--- config.mk ---
export PLATFORM = asap7
export DESIGN_NAME = qev_pseudo_packet_gen
export DESIGN_NICKNAME = d
export VERILOG_FILES = /design/src/rtl/qev_pseudo_packet_gen.sv
export SDC_FILE = /design/constraint.sdc
export NUM_CORES = 1
export LEC_CHECK = 0
export BUFFER_PORTS_ARGS = -buffer_cell BUFx2_ASAP7_75t_R
export CAP_MARGIN = 20
export CORE_MARGIN = 1.2
export CORE_UTILIZATION = 50
export CORNER = BC
export DETAILED_ROUTE_END_ITERATION = 7
export PLACE_DENSITY = 0.75
export SETUP_SLACK_MARGIN = 30.0
export SLEW_MARGIN = 40
export SYNTH_ARGS = -nofsm -noshare
export SYNTH_HDL_FRONTEND = slang
export SYNTH_SLANG_ARGS = --single-unit
--- constraint.sdc ---
# times in ps, capacitances in fF
create_clock -name clk -period 500 [get_ports clk]
set_clock_uncertainty 10 [all_clocks]
set_input_delay 75 -clock clk [delete_from_list [all_inputs] [get_ports clk]]
set_output_delay 75 -clock clk [all_outputs]
set_load 2 [all_outputs]
--- src/rtl/qev_pseudo_packet_gen.sv ---
// qev_pseudo_packet_gen
// Generates pseudo event packets for bring-up of the USB readout path without
// a fiber link. Words are presented with first-word-fall-through semantics so
// the USB slave-FIFO engine can pull them as if from a packet FIFO.
// Packet: HEADER, event[31:16], event[15:0], length, payload..., checksum, TRAILER.

module qev_pseudo_packet_gen #(
  parameter int          PAYLOAD_WORDS = 64,
  parameter int          GAP_CYCLES    = 16,
  parameter logic [15:0] HEADER_WORD   = 16'h00BE,
  parameter logic [15:0] TRAILER_WORD  = 16'h00EF
) (
  input  logic        clk,
  input  logic        rst_n,
  input  logic        enable,
  input  logic        continuous,
  input  logic        trig,
  input  logic        qev_tx_rd_en,
  output logic [15:0] qev_tx_data,
  output logic        qev_tx_empty,
  output logic [31:0] event_number,
  output logic        busy
);

  typedef enum logic [3:0] {
    IDLE,
    GAP,
    HDR,
    EVH,
    EVL,
    LEN,
    PAY,
    CSUM,
    TRL
  } state_t;

  // Payload index of the last payload word and the packet length word.
  localparam logic [15:0] LAST_IDX = 16'(PAYLOAD_WORDS - 1);
  localparam logic [15:0] LEN_WORD = 16'(PAYLOAD_WORDS);

  // The gap counter counts down to zero, so it is loaded with one less than
  // the number of empty cycles wanted between trailer and next header.
  localparam logic [31:0] GAP_LOAD = (GAP_CYCLES > 0) ? 32'(GAP_CYCLES - 1) : 32'd0;
  localparam bit          HAS_GAP  = (GAP_CYCLES > 0);

  state_t      state;
  logic [15:0] csum;
  logic [15:0] pay_idx;
  logic [31:0] gap_cnt;
  logic        pending;

  logic        accept;
  logic        start_pkt;
  logic [15:0] csum_sum;
  logic        trl_done;
  logic        restart_now;

  // Handshake decode and the single point where a new packet is launched.
  always_comb begin
    accept      = qev_tx_rd_en & ~qev_tx_empty;
    csum_sum    = csum + qev_tx_data;
    trl_done    = (state == TRL) && accept;
    restart_now = trl_done && continuous && enable && !HAS_GAP;
    start_pkt   = 1'b0;
    case (state)
      IDLE:    start_pkt = enable && (continuous || trig || pending);
      GAP:     start_pkt = enable && (gap_cnt == 32'd0);
      TRL:     start_pkt = restart_now;
      default: start_pkt = 1'b0;
    endcase
  end

  // One-deep trigger memory: a trig arriving while a packet is in flight
  // schedules exactly one follow-up packet; extra trigs are dropped.
  always_ff @(posedge clk or negedge rst_n) begin
    if (!rst_n) begin
      pending <= 1'b0;
    end else if (start_pkt) begin
      pending <= 1'b0;
    end else if (trig && enable && (state != IDLE)) begin
      pending <= 1'b1;
    end
  end

  // Packet sequencer with registered FWFT outputs; every emitting state
  // moves on only when its word is accepted by the consumer.
  always_ff @(posedge clk or negedge rst_n) begin
    if (!rst_n) begin
      state        <= IDLE;
      qev_tx_data  <= 16'h0000;
      qev_tx_empty <= 1'b1;
      event_number <= 32'h0000_0000;
      busy         <= 1'b0;
      csum         <= 16'h0000;
      pay_idx      <= 16'h0000;
      gap_cnt      <= 32'h0000_0000;
    end else begin
      if (trl_done) begin
        event_number <= event_number + 32'd1;
      end

      if (start_pkt) begin
        state        <= HDR;
        qev_tx_data  <= HEADER_WORD;
        qev_tx_empty <= 1'b0;
        busy         <= 1'b1;
        csum         <= 16'h0000;
      end else begin
        case (state)
          IDLE: begin
            qev_tx_empty <= 1'b1;
            busy         <= 1'b0;
          end

          GAP: begin
            if (!enable) begin
              state <= IDLE;
              busy  <= 1'b0;
            end else begin
              gap_cnt <= gap_cnt - 32'd1;
            end
          end

          HDR: begin
            if (accept) begin
              state       <= EVH;
              qev_tx_data <= event_number[31:16];
              csum        <= csum_sum;
            end
          end

          EVH: begin
            if (accept) begin
              state       <= EVL;
              qev_tx_data <= event_number[15:0];
              csum        <= csum_sum;
            end
          end

          EVL: begin
            if (accept) begin
              state       <= LEN;
              qev_tx_data <= LEN_WORD;
              csum        <= csum_sum;
            end
          end

          LEN: begin
            if (accept) begin
              state       <= PAY;
              qev_tx_data <= event_number[15:0];
              pay_idx     <= 16'h0000;
              csum        <= csum_sum;
            end
          end

          PAY: begin
            if (accept) begin
              csum <= csum_sum;
              if (pay_idx == LAST_IDX) begin
                state       <= CSUM;
                qev_tx_data <= csum_sum;
              end else begin
                pay_idx     <= pay_idx + 16'd1;
                qev_tx_data <= qev_tx_data + 16'd1;
              end
            end
          end

          CSUM: begin
            if (accept) begin
              state       <= TRL;
              qev_tx_data <= TRAILER_WORD;
            end
          end

          TRL: begin
            if (accept) begin
              qev_tx_empty <= 1'b1;
              if (continuous && enable) begin
                state   <= GAP;
                gap_cnt <= GAP_LOAD;
              end else begin
                state <= IDLE;
                busy  <= 1'b0;
              end
            end
          end

          default: begin
            state        <= IDLE;
            qev_tx_empty <= 1'b1;
            busy         <= 1'b0;
          end
        endcase
      end
    end
  end

endmodule

==> results of run 1 <==
## power groups by stage
stage	clock, uW	combinational [uW]	sequential (uW)
after floorplan	0	8.64	257
after global placement	0	17.4	258
after detailed placement	0	17.4	258
after CTS	408	17.4	252
after global routing	422	21.7	251
final	407	19.8	251
## sequential cells by signal, summed over array words and instances (netlist names)
signal and flops:
event_number 32, gap_cnt 32, csum 16, pay_idx 16, qev_tx_data 16, state 4, busy 1, pending 1
qev_tx_empty 1
## kinds of logic after synthesis
kind of cell	after synthesis	share of synthesized area, %
compound gates	219	21.5
xor+xnor	76	10.2
fa+ha+maj	8	0.937
buf+inv	144	6.88
flops	119	37.7
other cells	1	0.0365
simple gates	291	22.7
## through the flow
stage                     std cells  worst slack [ps]  power [uW]  utilization (%)
final                          1125               125         679             57.7
after global routing           1125               124         694             57.7
after CTS                      1123               141         677             57.5
after detailed placement       1091               135         275             55.1
after global placement         1091               138         275             55.1
after floorplan                 976               176         266                -
## cell usage after synthesis, drive strengths merged, types with 2 or more instances
master     instances  area [um2]
AND4              25        2.55
NOR2              23        2.01
AOI221             2       0.408
AND2              39        3.41
XOR2              24        3.85
BUF               55        4.34
DFFASRHQN        119        45.1
AO221             11        1.60
OAI21             42        4.90
OAI22             12        1.75
OR2               21        1.84
AOI22              3       0.437
NOR3               2       0.321
OA211             21        2.45
NAND3              2       0.452
AOI21             15        1.75
AO32               4       0.467
NAND2             50        4.37
OR4               22        2.26
MAJ                7       0.919
AO21              48        4.20
OR5               10        1.17
INV               89        3.89
AND5              12        1.40
XNOR2             52        8.37
OA222              8        1.40
AO22               8        1.05
AND3              38        3.32
OA221              3       0.700
OA21              37        3.78
OR3               47        4.11
## metal layers
layer,up-vias,wire length (um),GRT usage (%)
M1,3190,-,-
M2,4947,939,22.6
M3,513,1170,17.6
M4,52,242,2.57
M5,2,41,1.78
M6,0,0,0
M7,-,0,0
## layout make-up
class                      count  share of cell area, %
tap                          112                   2.43
clock inverter                13                   1.42
inverter                      89                   2.90
tie                          119                   3.87
timing repair buffer          60                   3.68
sequential                   119                   33.6
multi-input combinational    594                   49.4
clock buffer                  19                   2.73
## how the worst min path moves through the flow
stage / endpoint / cells after the start / slack (ps) / start
after global routing: gap_cnt[14] / 1 / 7 / rst_n
after global placement: gap_cnt[31] / 1 / 31 / gap_cnt[31]
after floorplan: busy / 1 / 27 / busy
final: gap_cnt[14] / 1 / 9 / rst_n
after CTS: busy / 1 / 31 / busy
after detailed placement: busy / 1 / 31 / busy
==> metrics.md, run 1 <==
| Metric | Value |
|---|---|
| Io pins | 56 |
| Sw Pwr | between 150 and 200 uW |
| Die Wd | 17.9 um |
| Setup TNS | 0 ps |
| Worst setup path end | gap_cnt[20] |
| Post-Syn Area | 120 um2 |
| Final Hold Violating Endpoints | 0 |
| Core Area | roughly 230 um2 |
| Fin nets | around 1000 |
| Worst Setup SP | state[1] |
| Max-cap viol count | 0 |
| Area Growth Syn to Fin | 12.2% |
| Reg area | roughly 45 um2 |
| First-pass GRT wire length | 3830 um |
| Worst-path cell chain | AND2x2, AND5x1, AND5x1, NOR3x1, NAND2x1, BUFx3, OAI21x1, AO22x1 |
| Relative slew slack | ~44% |
| WP data required | around 550 ps |
| DRT iter0 DRCs | between 200 and 250 |
| Post-CTS Hold Buffers | 0 |
| Seq pwr share | 37.0% |
| Reg clk slew, reported paths | 13 ps |
| Critical-path maximum fanout | 20 |
| Placed Area | ~130 um2 |
| Lkg Pwr | about 0.084 uW |
| Worst min path class | in -> async |
| Post-route DRC | 0 |
| Sw frac | a little under 30% |
| Stages on the worst setup path | 8 |
| Setup crit end kind | flip-flop |
| Die area | about 320 um2 |
| Chip Height | around 18 um |
| Critical path's most frequent cell | AND5x1 |
| Largest net degree at the start of global routing | 99 |
| Final Max Tran Viols | 0 |
| Setup repair bufs after CTS | 0 |
| RSZ-0062 raised after global routing | no |
| Post-CTS sizing | 0 |
| Pre-antenna DRT Iters | 4 |
| #FFs+latches synth | around 120 |
| # rows | 56 |
| Num CTS Buffers | 17 |
| Logic pwr share | roughly 2.9% |
| Synthesized area per cell | around 0.14 um2 |
| Worst path buffer plus inverter count | 1 |
| Min Clock Period, post-route | around 380 ps |
| Worst reg2reg endpoint | gap_cnt[20] |
| Multi-input logic area | 66.4 um2 |
| Initial core utilization | about 50% |
| Fmax | approximately 2.7 GHz |
| Yosys warns | 1 |
| DPL Wire Length | ~1700 um |
| CTS tree | built |
| # port buffers | 55 |
| FF-to-FF setup slack | 125 ps |
| Share of layout cells above drive strength 1 | a little under a third |
| Final instance area | about 130 um2 |
| Max incr delay on CP | 85 ps |
| Critical path class | reg -> reg |
| Placer congestion estimate | between 0.5 and 0.6 |
| Synth unique cells | 44 |
| Final worst-path cycle share | around 75% |
| Routed Wire Length | 2400 um |
| Setup-failing EPs final | 0 |
| Via density | around 7.7 |
| Clock share of power | between 60% and 70% |
| Post-synth ARST share | 100% |
| FILL cells | 1241 |
| Crit start category | flip-flop |
| Slowest cell on the critical path | DFFASRHQNx1 |
| Clock net sink count | approximately 120 |
| CTS Buffer Depth | 2 |
| Root Buffer | BUFx4 |
| Cell family with most CP delay | simple AND/OR/NAND/NOR gates |
| ANT nets after route | 0 |
| Status | finished, final reports clean |
| Synth Flop Type | DFFASRHQNx1 |
| Sequential area share after synthesis | between 30 and 40% |
| Diode count | 0 |
| Maximum vdd drop | 2.39 mV |
| Vias in the first global route | 7653 |
| Reg2reg path depth | 8 |
| Reg-to-reg startpoint | state[1] |
| Least-Margin Pin Slew | between 150 and 200 ps |
| Hold_ws | ~9.4 ps |
| CP arrival | 422 ps |
| H-Tree Depth | 4 |
| Total GRT Usage | a little under a tenth |
| PD cells | ~5000 mW/mm2 |
| Grt ovf | 0 |
| Post-Syn Instances | ~860 |
| Pint | ~480 uW |
| Total number of vias | 8704 |
| Most frequent cells in the layout | DFFASRHQNx1 (119), TIEHIx1 (119), INVx1 (89) |
| Worst skew pair latency | about 67 ps |
| Wire per inst | around 2.1 um |
Power figures use the tool's default switching activity.
==> run 2, diff against run 1 <==
--- a/config.mk
+++ b/config.mk
@@ -5,13 +5,14 @@
 export SDC_FILE = /design/constraint.sdc
 export NUM_CORES = 1
 export LEC_CHECK = 0
+export ABC_AREA = 1
 export BUFFER_PORTS_ARGS = -buffer_cell BUFx2_ASAP7_75t_R
 export CAP_MARGIN = 20
 export CORE_MARGIN = 1.2
 export CORE_UTILIZATION = 50
 export CORNER = BC
 export DETAILED_ROUTE_END_ITERATION = 7
-export PLACE_DENSITY = 0.75
+export PLACE_DENSITY = 0.77
 export SETUP_SLACK_MARGIN = 30.0
 export SLEW_MARGIN = 40
 export SYNTH_ARGS = -nofsm -noshare
==> constraint.sdc (replaced) <==
# times in ps, capacitances in fF
create_clock -name clk -period 300 [get_ports clk]
set_clock_uncertainty 10 [all_clocks]
set_input_delay 45 -clock clk [delete_from_list [all_inputs] [get_ports clk]]
set_output_delay 45 -clock clk [all_outputs]
set_load 2 [all_outputs]
==> run 2 against run 1 <==
Flip-flop and latch count unchanged. Sequential share of layout area decreased by 4.9 points. Global-route usage decreased by 0.059 points. Synthesized cell count increased by 24%. Area after synthesis increased by 14%. Sequential power increased to 4.0 times the previous value. Worst hold slack got worse by 2.9 ps. Largest power group is now combinational cells.
==> metrics.md, run 2 <==
| Metric | Value |
|---|---|
| Core Util, Final | 59.1% (+1.3 points) |
| Worst path buffer plus inverter count | 1 (unchanged) |
| Least-Margin Pin Slew | 109 ps (-68.8 ps) |
| Final Hold Violating Endpoints | 0 (unchanged) |
| Io pins | 56 (unchanged) |
| Via density | 6.76 (-13%) |
| Share of layout cells above drive strength 1 | 23.1% (-7.3 points) |
| Post-route DRC | 0 (unchanged) |
| ANT nets after route | 0 (unchanged) |
| CP arrival | 299 ps (-123 ps) |
| Crit start category | flip-flop |
| WP data required | 337 ps (-210 ps) |
| Fin nets | 1288 (+28%) |
| Critical path's most frequent cell | NAND2x1 |
| Sequential area share after synthesis | 33.1% (-4.5 points) |
| # rows | 60 (+7.1%) |
| Biggest regs | event_number x32, gap_cnt x32 |
| # port buffers | 55 (unchanged) |
| Placer congestion estimate | 0.589 (+5.0%) |
| Num CTS Buffers | 17 (unchanged) |
| Setup TNS | 0 ps (unchanged) |
| Worst min path class | in -> async |
| Post-Syn Instances | 1060 (+24%) |
| #FFs+latches synth | 119 (unchanged) |
| Setup crit end kind | flip-flop |
| Combinational family with the most area after synthesis | simple AND/OR/NAND/NOR gates |
| Min Clock Period, post-route | 262 ps (-113 ps) |
| DPL Wire Length | 2020 um (+18%) |
| Initial core utilization | 51.2% (-0.27 points) |
| Setup-failing EPs final | 0 (unchanged) |
| CTS tree | built |
| Total GRT Usage | 9.04% (-0.059 points) |
| Critical-path maximum fanout | 28 (+40%) |
| Yosys warns | 1 (unchanged) |
| Synth cell count leaders | INVx1 (181), OAI21x1 (130), NAND2x1 (121), DFFASRHQNx1 (119), NOR2x1 (118) |
| Grt ovf | 0 (unchanged) |
| CTS Buffer Depth | 2 (unchanged) |
| Synthesized area per cell | 0.128 um2 (-8.0%) |
| Die Wd | 18.9 um (+5.7%) |
| Cell family with most CP delay | simple AND/OR/NAND/NOR gates |
| RSZ-0062 raised after global routing | yes |
| Area share of and/or/nand/nor cells after synthesis | 27.1% (+4.4 points) |
| Post-synth ARST share | 100% (unchanged) |
| Top cell type's share of synthesized area | 33.1% (-4.5 points) |
| Pre-antenna DRT Iters | 4 (unchanged) |
| Worst skew pair latency | 64 ps (-4 ps) |
| Adder and majority gate portion of the synthesized area | 0.343% (-0.59 points) |
| First-pass GRT wire length | 4320 um (+13%) |
| Root Buffer | BUFx4 |
| PD cells | 26400 mW/mm2 (+420%) |
| Clock net sink count | 119 (unchanged) |
| Xor/xnor share of the synthesized area | 9.31% (-0.90 points) |
| Most frequent cells in the layout | INVx1 (177), OAI21x1 (130), NAND2x1 (120) |
| Status | finished, final reports clean |
| Cell with the most instances after synthesis | INVx1 |
| Vias in the first global route | 8851 (+16%) |
| Hold_ws | 6.50 ps (-2.93 ps) |
| FF-to-FF setup slack | 38 ps (-87 ps) |
| Synth top area cells | DFFASRHQNx1 (33%), OAI21x1 (11%), XOR2x2 (8.0%) |
| Maximum vdd drop | 10.7 mV (+350%) |
| Slowest cell on the critical path | DFFASRHQNx1 |
| DRT iter0 DRCs | 174 (-24%) |
| Worst-path cell chain | NAND2x1, NOR2x1, NAND2x1, NOR2x1, NAND2x2, NOR2x2, NAND2x1, OAI21x1, AOI21x1, NAND2x2, BUFx10, OAI21x1 |
| Max-cap viol count | 0 (unchanged) |
| Relative slew slack | 66.0% (+21 points) |
| Critical path class | reg -> reg |
| Routed Wire Length | 2610 um (+8.9%) |
| Post-synth top area cell | DFFASRHQNx1 |
| Final worst-path cycle share | 87.2% (+12 points) |
| Synth unique cells | 37 (-16%) |
| Max incr delay on CP | 44 ps (-42 ps) |
| Core Area | 266 um2 (+14%) |
| Fmax | 3.82 GHz (+43%) |
| Reg clk slew, reported paths | 11 ps (-2 ps) |
| Lkg Pwr | 0.0914 uW (+8.4%) |
| Die area | 357 um2 (+12%) |
| Diode count | 0 (unchanged) |
| H-Tree Depth | 4 (unchanged) |
| Wire per inst | 1.84 um (-13%) |
| Commonest non-fill, non-tap cell in the layout | INVx1 |
| Chip Height | 18.9 um (+5.7%) |
| Final Max Tran Viols | 0 (unchanged) |
| Compound-cell area share of the yosys netlist | 22.1% (+0.51 points) |
| Post-Syn Area | 136 um2 (+14%) |
| Synth Flop Type | DFFASRHQNx1 |
| Largest net degree at the start of global routing | 34 (-66%) |
| Area Growth Syn to Fin | 15.4% |
| Total number of vias | 9565 (+9.9%) |
==> run 2: through the flow <==
stage	total power (uW)	cell area, um2	instances	worst slack [ps]
6_report	4150	157	1414	38.3
3_3_place_gp	3350	149	1349	23.5
3_5_place_dp	3370	149	1349	19.1
2_1_floorplan	3090	141	1178	27.4
4_1_cts	4090	155	1397	30.7
5_1_grt	4310	157	1414	27.0
==> run 2: worst register-to-register path: cells and delay by family (launching register included) <==
family,cells,stage delay [ps]
flip-flops,1,44
AND/OR/NAND/NOR,8,114
AO/OA/AOI/OAI,3,54
buffers and inverters,1,23
==> run 2: routing by layer <==
metal / global-route usage [%] / up-vias / wire, um
M3: 17.6 / 529 / 1280
M1: - / 3691 / -
M4: 2.09 / 50 / 261
M2: 22.7 / 5295 / 1020
M7: 0 / - / 0
M5: 1.71 / 0 / 41
M6: 0 / 0 / 0
==> run 2: repair_timing <==
item | CTS | global route
gates resized for setup | 6 | 5
hold buffers | 5 | 0
pin swaps | 3 | 7
endpoints found under the hold margin | 33 | 0
setup endpoints to repair | 44 | 63
cloned | 0 | 0
setup buffers | 11 | 17
==> run 2: report_power, final <==
part	switching [uW]	internal [uW]
logic	1400	1050
registers	236	775
clock network	287	392
total	1930	2220
==> run 2: kinds of logic after synthesis <==
group           Yosys count
flops                   119
simple gates            379
fa+ha+maj                 3
compound gates          264
xor+xnor                 79
buf+inv                 215
other cells               1
==> run 2: cell type report <==
| cell class | count | area, um2 |
|---|---|---|
| flip-flops and latches | 119 | 45.1 |
| clock buffers | 20 | 3.95 |
| tie cells | 119 | 5.21 |
| well taps | 120 | 3.50 |
| inverters | 182 | 8.05 |
| fillers | 1360 | 109 |
| multi-input cells | 725 | 80.2 |
| clock inverters | 12 | 1.09 |
| repair buffers | 117 | 9.99 |
==> run 2: final timing paths <==
| path | cells past startpoint | startpoint | to |
|---|---|---|---|
| min in group clk | 3 | enable | pending |
| max in group asynchronous | 5 | rst_n | state[2] |
| min reg2reg | 1 | pay_idx[4] | pay_idx[4] |
| max reg2reg | 12 | gap_cnt[19] | gap_cnt[20] |
| min | 4 | rst_n | pay_idx[5] |
| max | 12 | gap_cnt[19] | gap_cnt[20] |
==> run 3, diff against run 2 <==
--- a/config.mk
+++ b/config.mk
@@ -12,7 +12,7 @@
 export CORE_UTILIZATION = 50
 export CORNER = BC
 export DETAILED_ROUTE_END_ITERATION = 7
-export PLACE_DENSITY = 0.77
+export PLACE_DENSITY = 0.75
 export SETUP_SLACK_MARGIN = 30.0
 export SLEW_MARGIN = 40
 export SYNTH_ARGS = -nofsm -noshare
==> run 3 against run 2 <==
Sequential power is essentially flat. Non-clock buffer count shrank 4. Final cell count shrank 0.28%. Count of clock-buffer cells in the layout is the same. Largest power group unchanged. Flip-flop and latch count is the same.
==> metrics.md, run 3 (synthesis gave the netlist of run 2 again) <==
| Metric | Value |
|---|---|
| Share of layout cells above drive strength 1 | 23.1% (about the same) |
| Reg area | 45.1 um2 (unchanged) |
| Grt ovf | 0 (unchanged) |
| Diode count | 0 (unchanged) |
| PD cells | 26500 mW/mm2 (+0.39%) |
| Critical-path maximum fanout | 6 (-79%) |
| Worst min path class | in -> async |
| FILL cells | 1394 (+2.5%) |
| Setup TNS | 0 ps (unchanged) |
| Least-Margin Pin Slew | 97.9 ps (-11.1 ps) |
| Chip Height | 18.9 um (unchanged) |
| Fmax | 3.80 GHz (-0.55%) |
| Pre-antenna DRT Iters | 4 (unchanged) |
| Worst skew pair latency | 63 ps (about the same) |
| Maximum vdd drop | 13.0 mV (+22%) |
| Setup-failing EPs final | 0 (unchanged) |
| H-Tree Depth | 4 (unchanged) |
| Total power | 4160 uW (+0.33%) |
| Via density | 6.77 (about the same) |
| Final Max Tran Viols | 0 (unchanged) |
| Biggest regs | event_number x32, gap_cnt x32 |
| WP data required | 338 ps (+2 ps) |
| Vias in the first global route | 8785 (-0.75%) |
| Crit start category | flip-flop |
| CTS tree | built |
| Setup ws final | 36.8 ps (-1.44 ps) |
| Clock net sink count | 119 (unchanged) |
| Final Hold Violating Endpoints | 0 (unchanged) |
| Worst setup path end | event_number[16] |
| Total GRT Usage | 9.25% (+0.21 points) |
| Die area | 357 um2 (unchanged) |
| Fin nets | 1284 (-0.31%) |
| Worst Setup SP | state[0] |
| CP arrival | 302 ps (+3 ps) |
| Reg-to-reg startpoint | state[0] |
| CTS Buffer Depth | 2 (unchanged) |
| ANT nets after route | 0 (unchanged) |
| Multi-input logic area | 80.6 um2 (+0.42%) |
| Placer congestion estimate | 0.564 (-4.3%) |
| Relative slew slack | 69.4% (+3.5 points) |
| Largest net degree at the start of global routing | 42 (+24%) |
| Dpl ws | 16.7 ps (-2.41 ps) |
| Initial core utilization | 51.2% (unchanged) |
| Root Buffer | BUFx4 |
| Critical path class | reg -> reg |
| FF-to-FF setup slack | 37 ps (about the same) |
| DRT iter0 DRCs | 194 (+11%) |
| Min Clock Period, post-route | 263 ps (+1.44 ps) |
| # rows | 60 (unchanged) |
| # port buffers | 55 (unchanged) |
| Reg2reg path depth | 9 (-3) |
| RSZ-0062 raised after global routing | no |
| Worst reg2reg endpoint | event_number[16] |
| Commonest non-fill, non-tap cell in the layout | INVx1 |
| Lkg Pwr | 0.0912 uW (-0.29%) |
| Most frequent cells in the layout | INVx1 (177), OAI21x1 (130), NAND2x1 (120) |
| Post-Layout Cell Count | 1410 (-0.28%) |
| Status | finished, final reports clean |
| First-pass GRT wire length | 4380 um (+1.5%) |
| Area Growth Syn to Fin | 15.3% (about the same) |
| Routed Wire Length | 2700 um (+3.6%) |
| Setup crit end kind | flip-flop |
| Reg clk slew, reported paths | 11 ps (about the same) |
| Total number of vias | 9544 (-0.22%) |
| DPL Wire Length | 2060 um (+1.6%) |
| Wire per inst | 1.92 um (+3.9%) |
| Placed cells | 1352 (+0.22%) |
| Final worst-path cycle share | 87.7% (+0.48 points) |
| Die Wd | 18.9 um (unchanged) |
| Max-cap viol count | 0 (unchanged) |
| Core Area | 266 um2 (unchanged) |
| Io pins | 56 (unchanged) |
| Num CTS Buffers | 17 (unchanged) |
| Post-route DRC | 0 (unchanged) |
run 3: worst min-delay path by stage:
stage | startpoint | endpoint | slack (ps)
2_1_floorplan | rst_n | qev_tx_empty | 9
4_1_cts | trig | pending | 0.2
3_3_place_gp | csum[15] | csum[15] | 29
3_5_place_dp | pay_idx[4] | pay_idx[4] | 30
5_1_grt | rst_n | qev_tx_empty | 6
6_report | rst_n | qev_tx_empty | 8
run 3: worst max-delay path, stage by stage (launching register included):
cell and delay, ps:
DFFASRHQNx1 53, NAND2x1 17, INVx1 17, NAND2x1 11
NOR2x1 19, AND2x2 19, AND3x2 30, AND3x2 33
NAND3x1 11, XOR2x2 26
run 3: cell type report:
| type | instances | share of cell area [%] |
|---|---|---|
| multi-input combinational | 725 | 51.3 |
| clock buffer | 20 | 2.49 |
| tie | 119 | 3.31 |
| timing repair buffer | 113 | 6.12 |
| tap | 120 | 2.23 |
| inverter | 182 | 5.12 |
| clock inverter | 12 | 0.706 |
| sequential | 119 | 28.7 |
run 3: layer usage:
layer | share of wire [%] | wire length, um | track usage (%)
M7 | 0 | 0 | 0
M4 | 10 | 270 | 1.92
M3 | 48 | 1310 | 18.2
M2 | 40 | 1070 | 23.1
M5 | 1.9 | 51 | 1.93
M6 | 0 | 0 | 0
run 3: per-stage QoR:
stage	cell area (um2)	utilization, %	hold WS (ps)
finish	157	59.0	7.65
global placement	149	56.0	28.9
global route	157	59.0	6.45
detailed placement	149	56.0	29.5
floorplan	141	-	9.21
CTS	155	58.5	0.165
run 3: what timing repair did:
item / in CTS / in global routing
hold buffers: 4 / 1
endpoints found under the setup margin: 58 / 70
endpoints found under the hold margin: 28 / 1
pin swaps: 4 / 8
resized for setup: 8 / 8
gates cloned: 0 / 1
setup buffers: 10 / 10
run 3: report_power, final:
| part | total [uW] | internal [uW] | switching, uW | leakage, uW |
|---|---|---|---|---|
| clock network | 680 | 389 | 290 | 0.00456 |
| logic | 2470 | 1050 | 1420 | 0.0733 |
| registers | 1010 | 774 | 237 | 0.0134 |
